`config.mk`:
```
export PLATFORM = asap7
export DESIGN_NAME = wisard_addr_gen
export DESIGN_NICKNAME = d
export VERILOG_FILES = /design/src/rtl/wisard_pkg.sv /design/src/rtl/wisard_tuple_mux.sv /design/src/rtl/wisard_addr_gen.sv
export SDC_FILE = /design/constraint.sdc
export NUM_CORES = 2
export LEC_CHECK = 0
export BUFFER_PORTS_ARGS = -buffer_cell BUFx2_ASAP7_75t_R
export CORE_UTILIZATION = 35
export CORNER = BC
export DETAILED_ROUTE_END_ITERATION = 7
export GPL_ROUTABILITY_DRIVEN = 0
export PLACE_DENSITY = 0.56
export SYNTH_ARGS = -nofsm -noshare
export SYNTH_HDL_FRONTEND = slang
export SYNTH_HIERARCHICAL = 1
export SYNTH_MINIMUM_KEEP_SIZE = 0
export SYNTH_SLANG_ARGS = --single-unit
```
`constraint.sdc`:
```
# times in ps, capacitances in fF
create_clock -name clk -period 720 [get_ports clk]
set_input_delay 72 -clock clk [delete_from_list [all_inputs] [get_ports clk]]
set_output_delay 72 -clock clk [all_outputs]
set_load 1 [all_outputs]
```
`src/rtl/wisard_pkg.sv`:
```
// Shared WiSARD definitions: FSM state encoding, default geometry constants
// and the minimum inter-sample gap helper.
package wisard_pkg;

  typedef enum logic [1:0] {
    IDLE   = 2'd0,
    STREAM = 2'd1,
    GAP    = 2'd2
  } state_t;

  localparam int unsigned DEF_ADDRESS_WIDTH = 8;
  localparam int unsigned DEF_INDEX_WIDTH   = 7;
  localparam int unsigned DEF_N_LUTS        = 98;

  // The classifier's argmax scans one class per cycle and overlaps the next
  // sample's stream, so a gap is only needed when classes outnumber tuples.
  function automatic int unsigned min_gap_cycles(input int unsigned n_classes,
                                                 input int unsigned n_luts);
    return (n_classes > n_luts) ? (n_classes - n_luts) : 32'd0;
  endfunction

endpackage

```
`src/rtl/wisard_tuple_mux.sv`:
```
// Combinational selection of address tuple 'sel' from a packed sample.
module wisard_tuple_mux #(
  parameter int unsigned ADDRESS_WIDTH = 8,
  parameter int unsigned INDEX_WIDTH   = 7,
  parameter int unsigned N_LUTS        = 98
) (
  input  logic [N_LUTS*ADDRESS_WIDTH-1:0] sample,
  input  logic [INDEX_WIDTH-1:0]          sel,
  output logic [ADDRESS_WIDTH-1:0]        tuple
);

  always_comb begin
    tuple = '0;
    for (int unsigned k = 0; k < N_LUTS; k++) begin
      if (sel == INDEX_WIDTH'(k)) tuple = sample[k*ADDRESS_WIDTH +: ADDRESS_WIDTH];
    end
  end

endmodule

```
`src/rtl/wisard_addr_gen.sv`:
```
// Slices one input sample into N_LUTS (addr, index) beats for the WiSARD
// classifier sink. Optional prefetch register: define WISARD_AG_PREFETCH_EN.
module wisard_addr_gen
  import wisard_pkg::*;
#(
  parameter int unsigned ADDRESS_WIDTH = DEF_ADDRESS_WIDTH,
  parameter int unsigned INDEX_WIDTH   = DEF_INDEX_WIDTH,
  parameter int unsigned N_LUTS        = DEF_N_LUTS,
  parameter int unsigned GAP_CYCLES    = 0
) (
  input  logic                            clk,
  input  logic                            rst_n,
  input  logic                            in_valid,
  output logic                            in_ready,
  input  logic [N_LUTS*ADDRESS_WIDTH-1:0] in_data,
  output logic                            source_valid,
  output logic                            sop,
  output logic                            eop,
  output logic [ADDRESS_WIDTH-1:0]        addr,
  output logic [INDEX_WIDTH-1:0]          index
);

  localparam int unsigned SW = N_LUTS * ADDRESS_WIDTH;
  localparam logic [INDEX_WIDTH-1:0] LAST_BEAT = INDEX_WIDTH'(N_LUTS - 1);
  localparam logic [7:0] GAP_LAST = (GAP_CYCLES > 0) ? 8'(GAP_CYCLES - 1) : 8'd0;

  state_t                   state, state_nx;
  logic [INDEX_WIDTH-1:0]   beat, beat_nx;
  logic [7:0]               gap_cnt, gap_cnt_nx;
  logic [SW-1:0]            sample_reg, sample_nx;
  logic [ADDRESS_WIDTH-1:0] tuple_nx;
  logic                     hs, launch;

`ifdef WISARD_AG_PREFETCH_EN
  logic [SW-1:0] pf_reg, pf_nx;
  logic          pf_full, pf_full_nx, pf_take, pf_fill, final_cycle;
  assign in_ready = ~pf_full;
`else
  assign in_ready = (state == IDLE);
`endif

  assign hs = in_valid & in_ready;

  always_comb begin
    state_nx   = state;
    beat_nx    = beat;
    gap_cnt_nx = gap_cnt;
    sample_nx  = sample_reg;
    launch     = 1'b0;
`ifdef WISARD_AG_PREFETCH_EN
    pf_nx       = pf_reg;
    pf_take     = 1'b0;
    pf_fill     = hs && (state != IDLE);
    final_cycle = (state == STREAM && beat == LAST_BEAT && GAP_CYCLES == 0) ||
                  (state == GAP && gap_cnt == '0);
`endif
    case (state)
      IDLE: begin
`ifdef WISARD_AG_PREFETCH_EN
        if (pf_full) begin
          launch    = 1'b1;
          sample_nx = pf_reg;
          pf_take   = 1'b1;
        end else
`endif
        if (hs) begin
          launch    = 1'b1;
          sample_nx = in_data;
        end
      end
      STREAM: begin
        if (beat == LAST_BEAT) begin
          if (GAP_CYCLES > 0) begin
            state_nx   = GAP;
            gap_cnt_nx = GAP_LAST;
          end else begin
            state_nx = IDLE;
          end
        end else begin
          beat_nx = beat + 1'b1;
        end
      end
      GAP: begin
        if (gap_cnt == '0) state_nx = IDLE;
        else               gap_cnt_nx = gap_cnt - 1'b1;
      end
      default: state_nx = IDLE;
    endcase
`ifdef WISARD_AG_PREFETCH_EN
    // A held sample launches straight out of the last busy cycle, skipping IDLE.
    if (final_cycle && pf_full) begin
      launch    = 1'b1;
      sample_nx = pf_reg;
      pf_take   = 1'b1;
    end
    if (pf_fill) pf_nx = in_data;
    pf_full_nx = (pf_full & ~pf_take) | pf_fill;
`endif
    if (launch) begin
      state_nx = STREAM;
      beat_nx  = '0;
    end
  end

  wisard_tuple_mux #(
    .ADDRESS_WIDTH(ADDRESS_WIDTH),
    .INDEX_WIDTH  (INDEX_WIDTH),
    .N_LUTS       (N_LUTS)
  ) u_tuple_mux (
    .sample(sample_nx),
    .sel   (beat_nx),
    .tuple (tuple_nx)
  );

  always_ff @(posedge clk or negedge rst_n) begin
    if (!rst_n) begin
      state        <= IDLE;
      beat         <= '0;
      gap_cnt      <= '0;
      sample_reg   <= '0;
      source_valid <= 1'b0;
      sop          <= 1'b0;
      eop          <= 1'b0;
      addr         <= '0;
      index        <= '0;
    end else begin
      state      <= state_nx;
      beat       <= beat_nx;
      gap_cnt    <= gap_cnt_nx;
      sample_reg <= sample_nx;
      // Output registers are loaded with the beat that the next cycle carries.
      if (state_nx == STREAM) begin
        source_valid <= 1'b1;
        sop          <= (beat_nx == '0);
        eop          <= (beat_nx == LAST_BEAT);
        addr         <= tuple_nx;
        index        <= beat_nx;
      end else begin
        source_valid <= 1'b0;
        sop          <= 1'b0;
        eop          <= 1'b0;
      end
    end
  end

`ifdef WISARD_AG_PREFETCH_EN
  always_ff @(posedge clk or negedge rst_n) begin
    if (!rst_n) begin
      pf_reg  <= '0;
      pf_full <= 1'b0;
    end else begin
      pf_reg  <= pf_nx;
      pf_full <= pf_full_nx;
    end
  end
`endif

endmodule

```
# [Word level (Yosys, flattened, before mapping)]
# Index checks and enable logic that the tools add are counted.
[totals] reg_bits=819 inputBits=787 output_inout_bits=19 word_cells=230
[op_classes] add_sub_neg=2 eq_ne=101 mux=112 n_bitwise=2 reduce_logical=4
[op_table] op="$mux 784" count=2
[op_table] op="$mux 8" count=98
[op_table] op="$eq 7x7->1 const B" count=35
[op_table] op="$eq 7x6->1 const B" count=32
[op_table] op="$eq 7x5->1 const B" count=16
[op_table] op="$eq 7x4->1 const B" count=8
[op_table] op="$eq 7x3->1 const B" count=4
[op_table] op="$mux 7" count=3
[op_table] op="$eq 7x2->1 const B" count=2
[op_table] op="$logic_not 8->1" count=1
[op_table] op="$sub 8x1->8 const B" count=1
[op_table] op="$add 7x1->7 const B" count=1
[op_table] op="$eq 7x1->1 const B" count=1
[op_table] op="$logic_not 7->1" count=1
[op_table] op="$mux 2" count=3
[op_table] op="$pmux 2 s3" count=1
[op_table] op="$mux 1" count=5
[op_table] op="$eq 2x1->1 const B" count=2
[op_table] op="$eq 2x2->1 const B" count=1
[op_table] op="$logic_not 2->1" count=1
[op_table] op="$reduce_and 2->1" count=1
[op_table] op="$and 1x1->1" count=1
[op_table] op="$not 1->1" count=1

# [Depth between registers and ports, before layout]
[depth] depth_word=104 mapped_depth=26 mapped_depth_nobuf=19

# [Hierarchy]
# Netlist, hierarchy kept.
[by_module_without_submodules] mod="wisard_addr_gen" instances=1 cells_each=2684 area_per_inst_um2=491.608 seq_area_each_um2=310.087
[by_module_without_submodules] mod="wisard_tuple_mux" instances=1 cells_each=863 area_per_inst_um2=93.399 seq_area_each_um2=0.000

# [Worst setup path before layout]
# Ideal clock, no wire load.
[synth_path] kind="register -> register" startpoint="register beat[0]" endpoint="register addr[2]" setup_ps=5.5 t_arrival_ps=518.5 required_time_ps=714.5 setup_slack_ps=196.0 path_stages_with_launch=21 n_path_buf=2 period_less_slack_ps=524.0 cell_sequence="DFFASRHQNx1 -> OR2x2 -> OR5x1 -> XOR2x2 -> AND2x2 -> BUFx3 -> NOR3x1 -> BUFx3 -> AO33x2 -> OR5x1 -> OR4x1 -> OR4x1 -> OA211x2 -> OA22x2 -> OA21x2 -> OA22x2 -> OA222x2 -> OR4x1 -> AO222x2 -> OR4x1 -> AO21x1"
[synth_via] elab_chain_cells=103 word_cells_on_any_way=205 classes_between="1 x add/sub; 99 x eq/ne; 104 x mux; 1 x reduce/logical"
[synth_lines] item="from (decl)" line="wisard_addr_gen.sv:28" source="logic [INDEX_WIDTH-1:0] beat, beat_nx;"
[synth_lines] item="from (signal assigned)" line="wisard_addr_gen.sv:128" source="beat <= beat_nx;"
[synth_lines] item="$add 7x1->7 or $eq 7x7->1 (tied branches)" line="wisard_addr_gen.sv:80, wisard_addr_gen.sv:72"
[synth_lines] item="$mux 7 *" line="wisard_addr_gen.sv:72" source="if (beat == LAST_BEAT) begin"
[synth_lines] item="$mux 7 *" line="wisard_addr_gen.sv:57" source="case (state)"
[synth_lines] item="$mux 7 *" line="wisard_addr_gen.sv:99" source="if (launch) begin"
[synth_lines] item="named net beat_nx[4]" line="wisard_addr_gen.sv:28"
[synth_lines] item="$logic_not 7->1" line="wisard_tuple_mux.sv:15" source="if (sel == INDEX_WIDTH'(k)) tuple = sample[k*ADDRESS_WIDTH +: ADDRESS_WIDTH];"
[synth_lines] item="$mux 8 (97 in series)" line="wisard_tuple_mux.sv:15"
[synth_lines] item="$mux 8 *" line="wisard_tuple_mux.sv:15"
[synth_lines] item="named net tuple_nx[2]" line="wisard_addr_gen.sv:31" source="logic [ADDRESS_WIDTH-1:0] tuple_nx;"
[synth_lines] item="to (signal assigned)" line="wisard_addr_gen.sv:136" source="addr <= tuple_nx;"
[synth_lines] item="to (decl)" line="wisard_addr_gen.sv:19" source="output logic [ADDRESS_WIDTH-1:0] addr,"
# The timed path passes the listed nets; every way through them passes the cells marked *.
# A chain may end at the register's enable or synchronous reset.

# [Final worst setup path]
[layout_path] startpoint="register state[1]" endpoint="register addr[2]"
[layout_via] word_cells_on_any_way=211 classes_between="100 x eq/ne; 108 x mux; 1 x bitwise; 2 x reduce/logical"
[layout_rtl] item="from (decl)" line="wisard_addr_gen.sv:27" source="state_t state, state_nx;"
[layout_rtl] item="from (signal assigned)" line="wisard_addr_gen.sv:127" source="state <= state_nx;"
[layout_rtl] item="$logic_not 2->1 *" line="wisard_addr_gen.sv:39, wisard_addr_gen.sv:57"
[layout_rtl] item="$and 1x1->1" line="wisard_addr_gen.sv:42" source="assign hs = in_valid & in_ready;"
[layout_rtl] item="$mux 784" line="wisard_addr_gen.sv:66" source="if (hs) begin"
[layout_rtl] item="$mux 784 *" line="wisard_addr_gen.sv:57"
[layout_rtl] item="named net sample_nx[282]" line="wisard_addr_gen.sv:30" source="logic [SW-1:0] sample_reg, sample_nx;"
[layout_rtl] item="$mux 8 * (63 in series)" line="wisard_tuple_mux.sv:15"
[layout_rtl] item="named net tuple_nx[2]" line="wisard_addr_gen.sv:31"
# Marks and branches as above.

==> summary by stage <==
Route
The number of nets with antenna violations after detailed routing is 0. The via density per instance is slightly above 8. The number of vias in the routed layout is between 50000 and 60000. After detailed routing, the total wire length is between 20 and 25 mm. After detailed routing, the average wire length per cell comes to between 3 and 4 um. The number of iterations in the first detailed-routing pass is 6. The first-iteration detailed-routing DRC count is about 1800.

The DRC violation count after routing is 0.

Worst setup path
The critical path ends at addr[2]. The start of the worst register-to-register path is state[1]. The worst setup slack for register-to-register paths is between 15 and 20 ps.

In this run the number of cells on the critical path is 18. The worst path arrival time is about 780 ps. The signal on the critical path passes through AND2x4 > NAND2x2 > BUFx6f > BUFx6f > OA21x2 > AND3x1 > OR5x1 > OR4x1 > OR4x1 > OA211x2 > OA22x2 > OA21x2 > OA22x2 > OA222x2 > OR4x1 > AO222x2 > OR4x1 > AO21x1. The critical path is of the reg2reg type. By instance count, the cell type seen most on the critical path is OR4x1_ASAP7_75t_R. Of all nets on the critical path, the largest fanout is 99.

On the critical path, the stage with the largest delay is an instance of DFFASRHQNx1_ASAP7_75t_R. STA classifies the critical path endpoint as a register. STA classifies the critical path startpoint as a register. The source of the critical timing path is state[1]. The depth of the most critical reg-to-reg path is 18. The number of buffers and inverters on the critical path is 2. For the worst setup path, the data required time is between 700 and 800 ps.

On the worst path, the slowest cell contributes a delay of ~65 ps. The reg-to-reg endpoint is addr[2]. The category of cells accounting for the largest share of critical-path delay is compound AO/OA/AOI/OAI gates.

STA
The final hold slack is between 5 and 6 ps. The number of max-slew violations in the final report is 31. The final-report setup violation count is 0.

For this run, the top clock speed supported by timing is around 1400 MHz. At the pin with the least slew margin, the transition time is 327.4 ps. In the finished design, the share of the clock period the worst path needs comes to a little over nine tenths.

Headroom to the max-slew limit came out at -2.315%. The number of failing hold endpoints at the final stage is 0. The worst setup margin is approximately 18 ps.

Setup repair after global routing left no endpoint under its margin. The minimum period implied by the final worst setup slack is approximately 700 ps. The clock arrives with 9.896 ps of skew. Summed over all failing endpoints, the final setup total negative slack is 0 ps.

Placed design
The HPWL after detailed placement is approximately 18 mm. The area after detailed placement is roughly 670 um^2. Timing analysis after detailed placement gives a worst setup slack of roughly 76 ps. The port buffer count is between 800 and 900.

Synth
The proportion of netlist area held by the largest area contributor is 53.01%. The number of unique standard cell types used by synthesis is just under 50. Among all flip-flop cells after synthesis, the most frequent one is DFFASRHQNx1_ASAP7_75t_R. The most frequent cell after synthesis is DFFASRHQNx1_ASAP7_75t_R. Sequential elements use 53.01% of the synthesized area.

The total number of yosys warnings is 33. The average instance in the mapped netlist occupies around 0.16 um^2. The largest total area in the synthesized netlist belongs to DFFASRHQNx1_ASAP7_75t_R. Sorting the synthesized cells by how often they occur yields 818 x DFFASRHQNx1_ASAP7_75t_R, 814 x OA21x2_ASAP7_75t_R, 813 x NAND2x1_ASAP7_75t_R. The cell count after synthesis came out at 3547. The area of the mapped netlist is approximately 600 um^2.

The count of state elements after synthesis is roughly 800. The async set or reset register ratio after synthesis is 100.0%. Sorting the synthesized cells by area gives the leading types as DFFASRHQNx1_ASAP7_75t_R 53%, OA21x2_ASAP7_75t_R 14%, NAND2x1_ASAP7_75t_R 12%.

Global routing
The global route total overflow is 0. The combined global-route utilization of all metal layers is around 15%. Entering global routing, the biggest net connects 143 pins. The via count of the first global-routing pass is approximately 42000. The first global-routing pass estimated 31.33 mm of wire.

Finish
The number of antenna diodes in the final layout is 0. In the final layout, the share of cells above drive strength 1 is ~47%. The finished cells cover around 740 um^2. The synthesis-to-finish area growth is 26.22%. The final layout net count is approximately 6500. The register with the most flip-flops in the layout has 784 of them.

Clock tree
The number of resized instances in the post-cts repair step is 0. The clock-pin transition on the worst setup and hold timing paths is approximately 19 ps. The total number of clock tree sinks is ~820. At the later pin of the worst-skew pair, clock insertion delay measures 83 ps. The post-CTS setup-driven buffer insertion count is 0. TritonCTS created 45 clock buffers. The clock tree buffer depth is 3. The number of hold buffers added after CTS was 686. The H-tree was split into 2 levels.

CTS placed an instance of BUFx8_ASAP7_75t_R at the clock tree root. TritonCTS built the clock tree.

Die
Pin placement for this block handled 806 I/O pins. The effective utilization at floorplan is roughly a third. After floorplanning, the core was divided into between 150 and 200 placement rows. The die covers 1839 um^2. The die is roughly 43 um tall.

From left edge to right edge, the die measures 42.88 um. The core region is ~1700 um^2.

Job
The tool flagged a number of max-cap violations equal to 0.

Power
The combinational group share of total power is a little under a tenth. The share of total power dissipated in the clock network is between 40% and 50%. The switching power share of the total is 26.07%. The total power draw is approximately 0.0031 W. The worst IR drop on VDD is ~0.0027 V.

Summed over all cells, the static leakage comes to between 400 and 500 nW. The sequential share of power is a little under half. The total power density per cell area is 4152 nW/um^2. In this run the power spent charging and discharging nets is ~0.00080 W. The cell internal power dissipation is 0.002266 W.

Outcome
The flow ran to the end, but the final reports show violations. The final reports fail on max-slew violations.

Worst hold path
The launch point of the worst hold path is in_data[3]. The worst min-delay path class is in2reg.
[worst reg2reg max path: stages, from the launching register on]
cell and delay [ps]:
DFFASRHQNx1_ASAP7_75t_R 65, AND2x4_ASAP7_75t_R 24, NAND2x2_ASAP7_75t_R 27, BUFx6f_ASAP7_75t_R 38
BUFx6f_ASAP7_75t_R 78, OA21x2_ASAP7_75t_R 149, AND3x1_ASAP7_75t_R 16, OR5x1_ASAP7_75t_R 32
OR4x1_ASAP7_75t_R 27, OR4x1_ASAP7_75t_R 33, OA211x2_ASAP7_75t_R 27, OA22x2_ASAP7_75t_R 20
OA21x2_ASAP7_75t_R 16, OA22x2_ASAP7_75t_R 21, OA222x2_ASAP7_75t_R 24, OR4x1_ASAP7_75t_R 29
AO222x2_ASAP7_75t_R 31, OR4x1_ASAP7_75t_R 23, AO21x1_ASAP7_75t_R 16
[per-stage QoR]
step,std cells,utilization [%]
floorplan,4364,-
global placement,5332,40.17
detailed placement,5332,40.17
CTS,6102,44.31
global route,6108,44.36
finish,6108,44.36
[worst min-delay path by stage]
stage / endpoint / slack, ps / cells past startpoint
finish: sample_reg[3] / 5 / 2
global route: sample_reg[186] / 0.09 / 2
CTS: sample_reg[394] / 0.003 / 2
detailed placement: gap_cnt[3] / 40 / 1
global placement: gap_cnt[3] / 40 / 1
floorplan: gap_cnt[3] / 38 / 1
[power groups by stage]
stage	Sequential, W	Clock, W	Combinational, W
detailed placement	0.00149	0	0.000191
global placement	0.00149	0	0.000192
CTS	0.00146	0.00133	0.000282
global route	0.00145	0.00137	0.000300
floorplan	0.00149	0	0.0000395
finish	0.00146	0.00132	0.000286
[final cells by class]
class	instances	area, um^2
Fill cell	8207	926.0
Sequential cell	818	310.1
Multi-Input combinational cell	2382	242.5
Timing Repair Buffer	1572	117.6
Tie cell	818	35.78
Clock buffer	69	16.91
Tap cell	378	11.02
Inverter	56	2.595
Clock inverter	15	1.968
[per-layer routing]
metal | up-vias | wire [um] | global-route usage (%)
M5 | 10 | 1365 | 5.160
M2 | 28570 | 7816 | 33.49
M4 | 760 | 3713 | 6.670
M1 | 16210 | - | -
M3 | 5053 | 10560 | 27.53
M7 | - | 0 | 0
M6 | 0 | 13 | 0
[layout by cell type, fill, tap and decap left out, types with 6 or more instances in the layout]
cell and instances:
TIEHIx1_ASAP7_75t_R 818, BUFx16f_ASAP7_75t_R 42, BUFx3_ASAP7_75t_R 53, INVx1_ASAP7_75t_R 49, AOI21x1_ASAP7_75t_R 11, AND3x1_ASAP7_75t_R 58
OR3x1_ASAP7_75t_R 25, DFFASRHQNx1_ASAP7_75t_R 818, BUFx6f_ASAP7_75t_R 22, BUFx2_ASAP7_75t_R 1506, OR4x1_ASAP7_75t_R 47, OR5x1_ASAP7_75t_R 28
OA22x2_ASAP7_75t_R 8, OA211x2_ASAP7_75t_R 28, AO221x1_ASAP7_75t_R 59, NOR2x1_ASAP7_75t_R 8, AND4x1_ASAP7_75t_R 16, NAND2x1_ASAP7_75t_R 813
AO32x1_ASAP7_75t_R 187, OA21x2_ASAP7_75t_R 814, AO222x2_ASAP7_75t_R 12, OR2x2_ASAP7_75t_R 13, AND2x2_ASAP7_75t_R 55, AO33x2_ASAP7_75t_R 56
AO22x1_ASAP7_75t_R 39, INVx3_ASAP7_75t_R 6, AO21x1_ASAP7_75t_R 52, BUFx8_ASAP7_75t_R 14
[logic make-up (layout without fill, tap and decap cells)]
group / after synthesis / in the layout / share of synthesized area [%]
xor gates and xnor gates: 7 / 7 / 0.1994
other: 1 / 818 / 0.007477
DFF: 818 / 818 / 53.01
AOI/OAI and AO/OA: 1289 / 1289 / 24.50
buffers and inverters: 346 / 1712 / 5.565
and+or+nand+nor: 1086 / 1086 / 16.72
No activity file was read; power rests on OpenSTA's default activity.
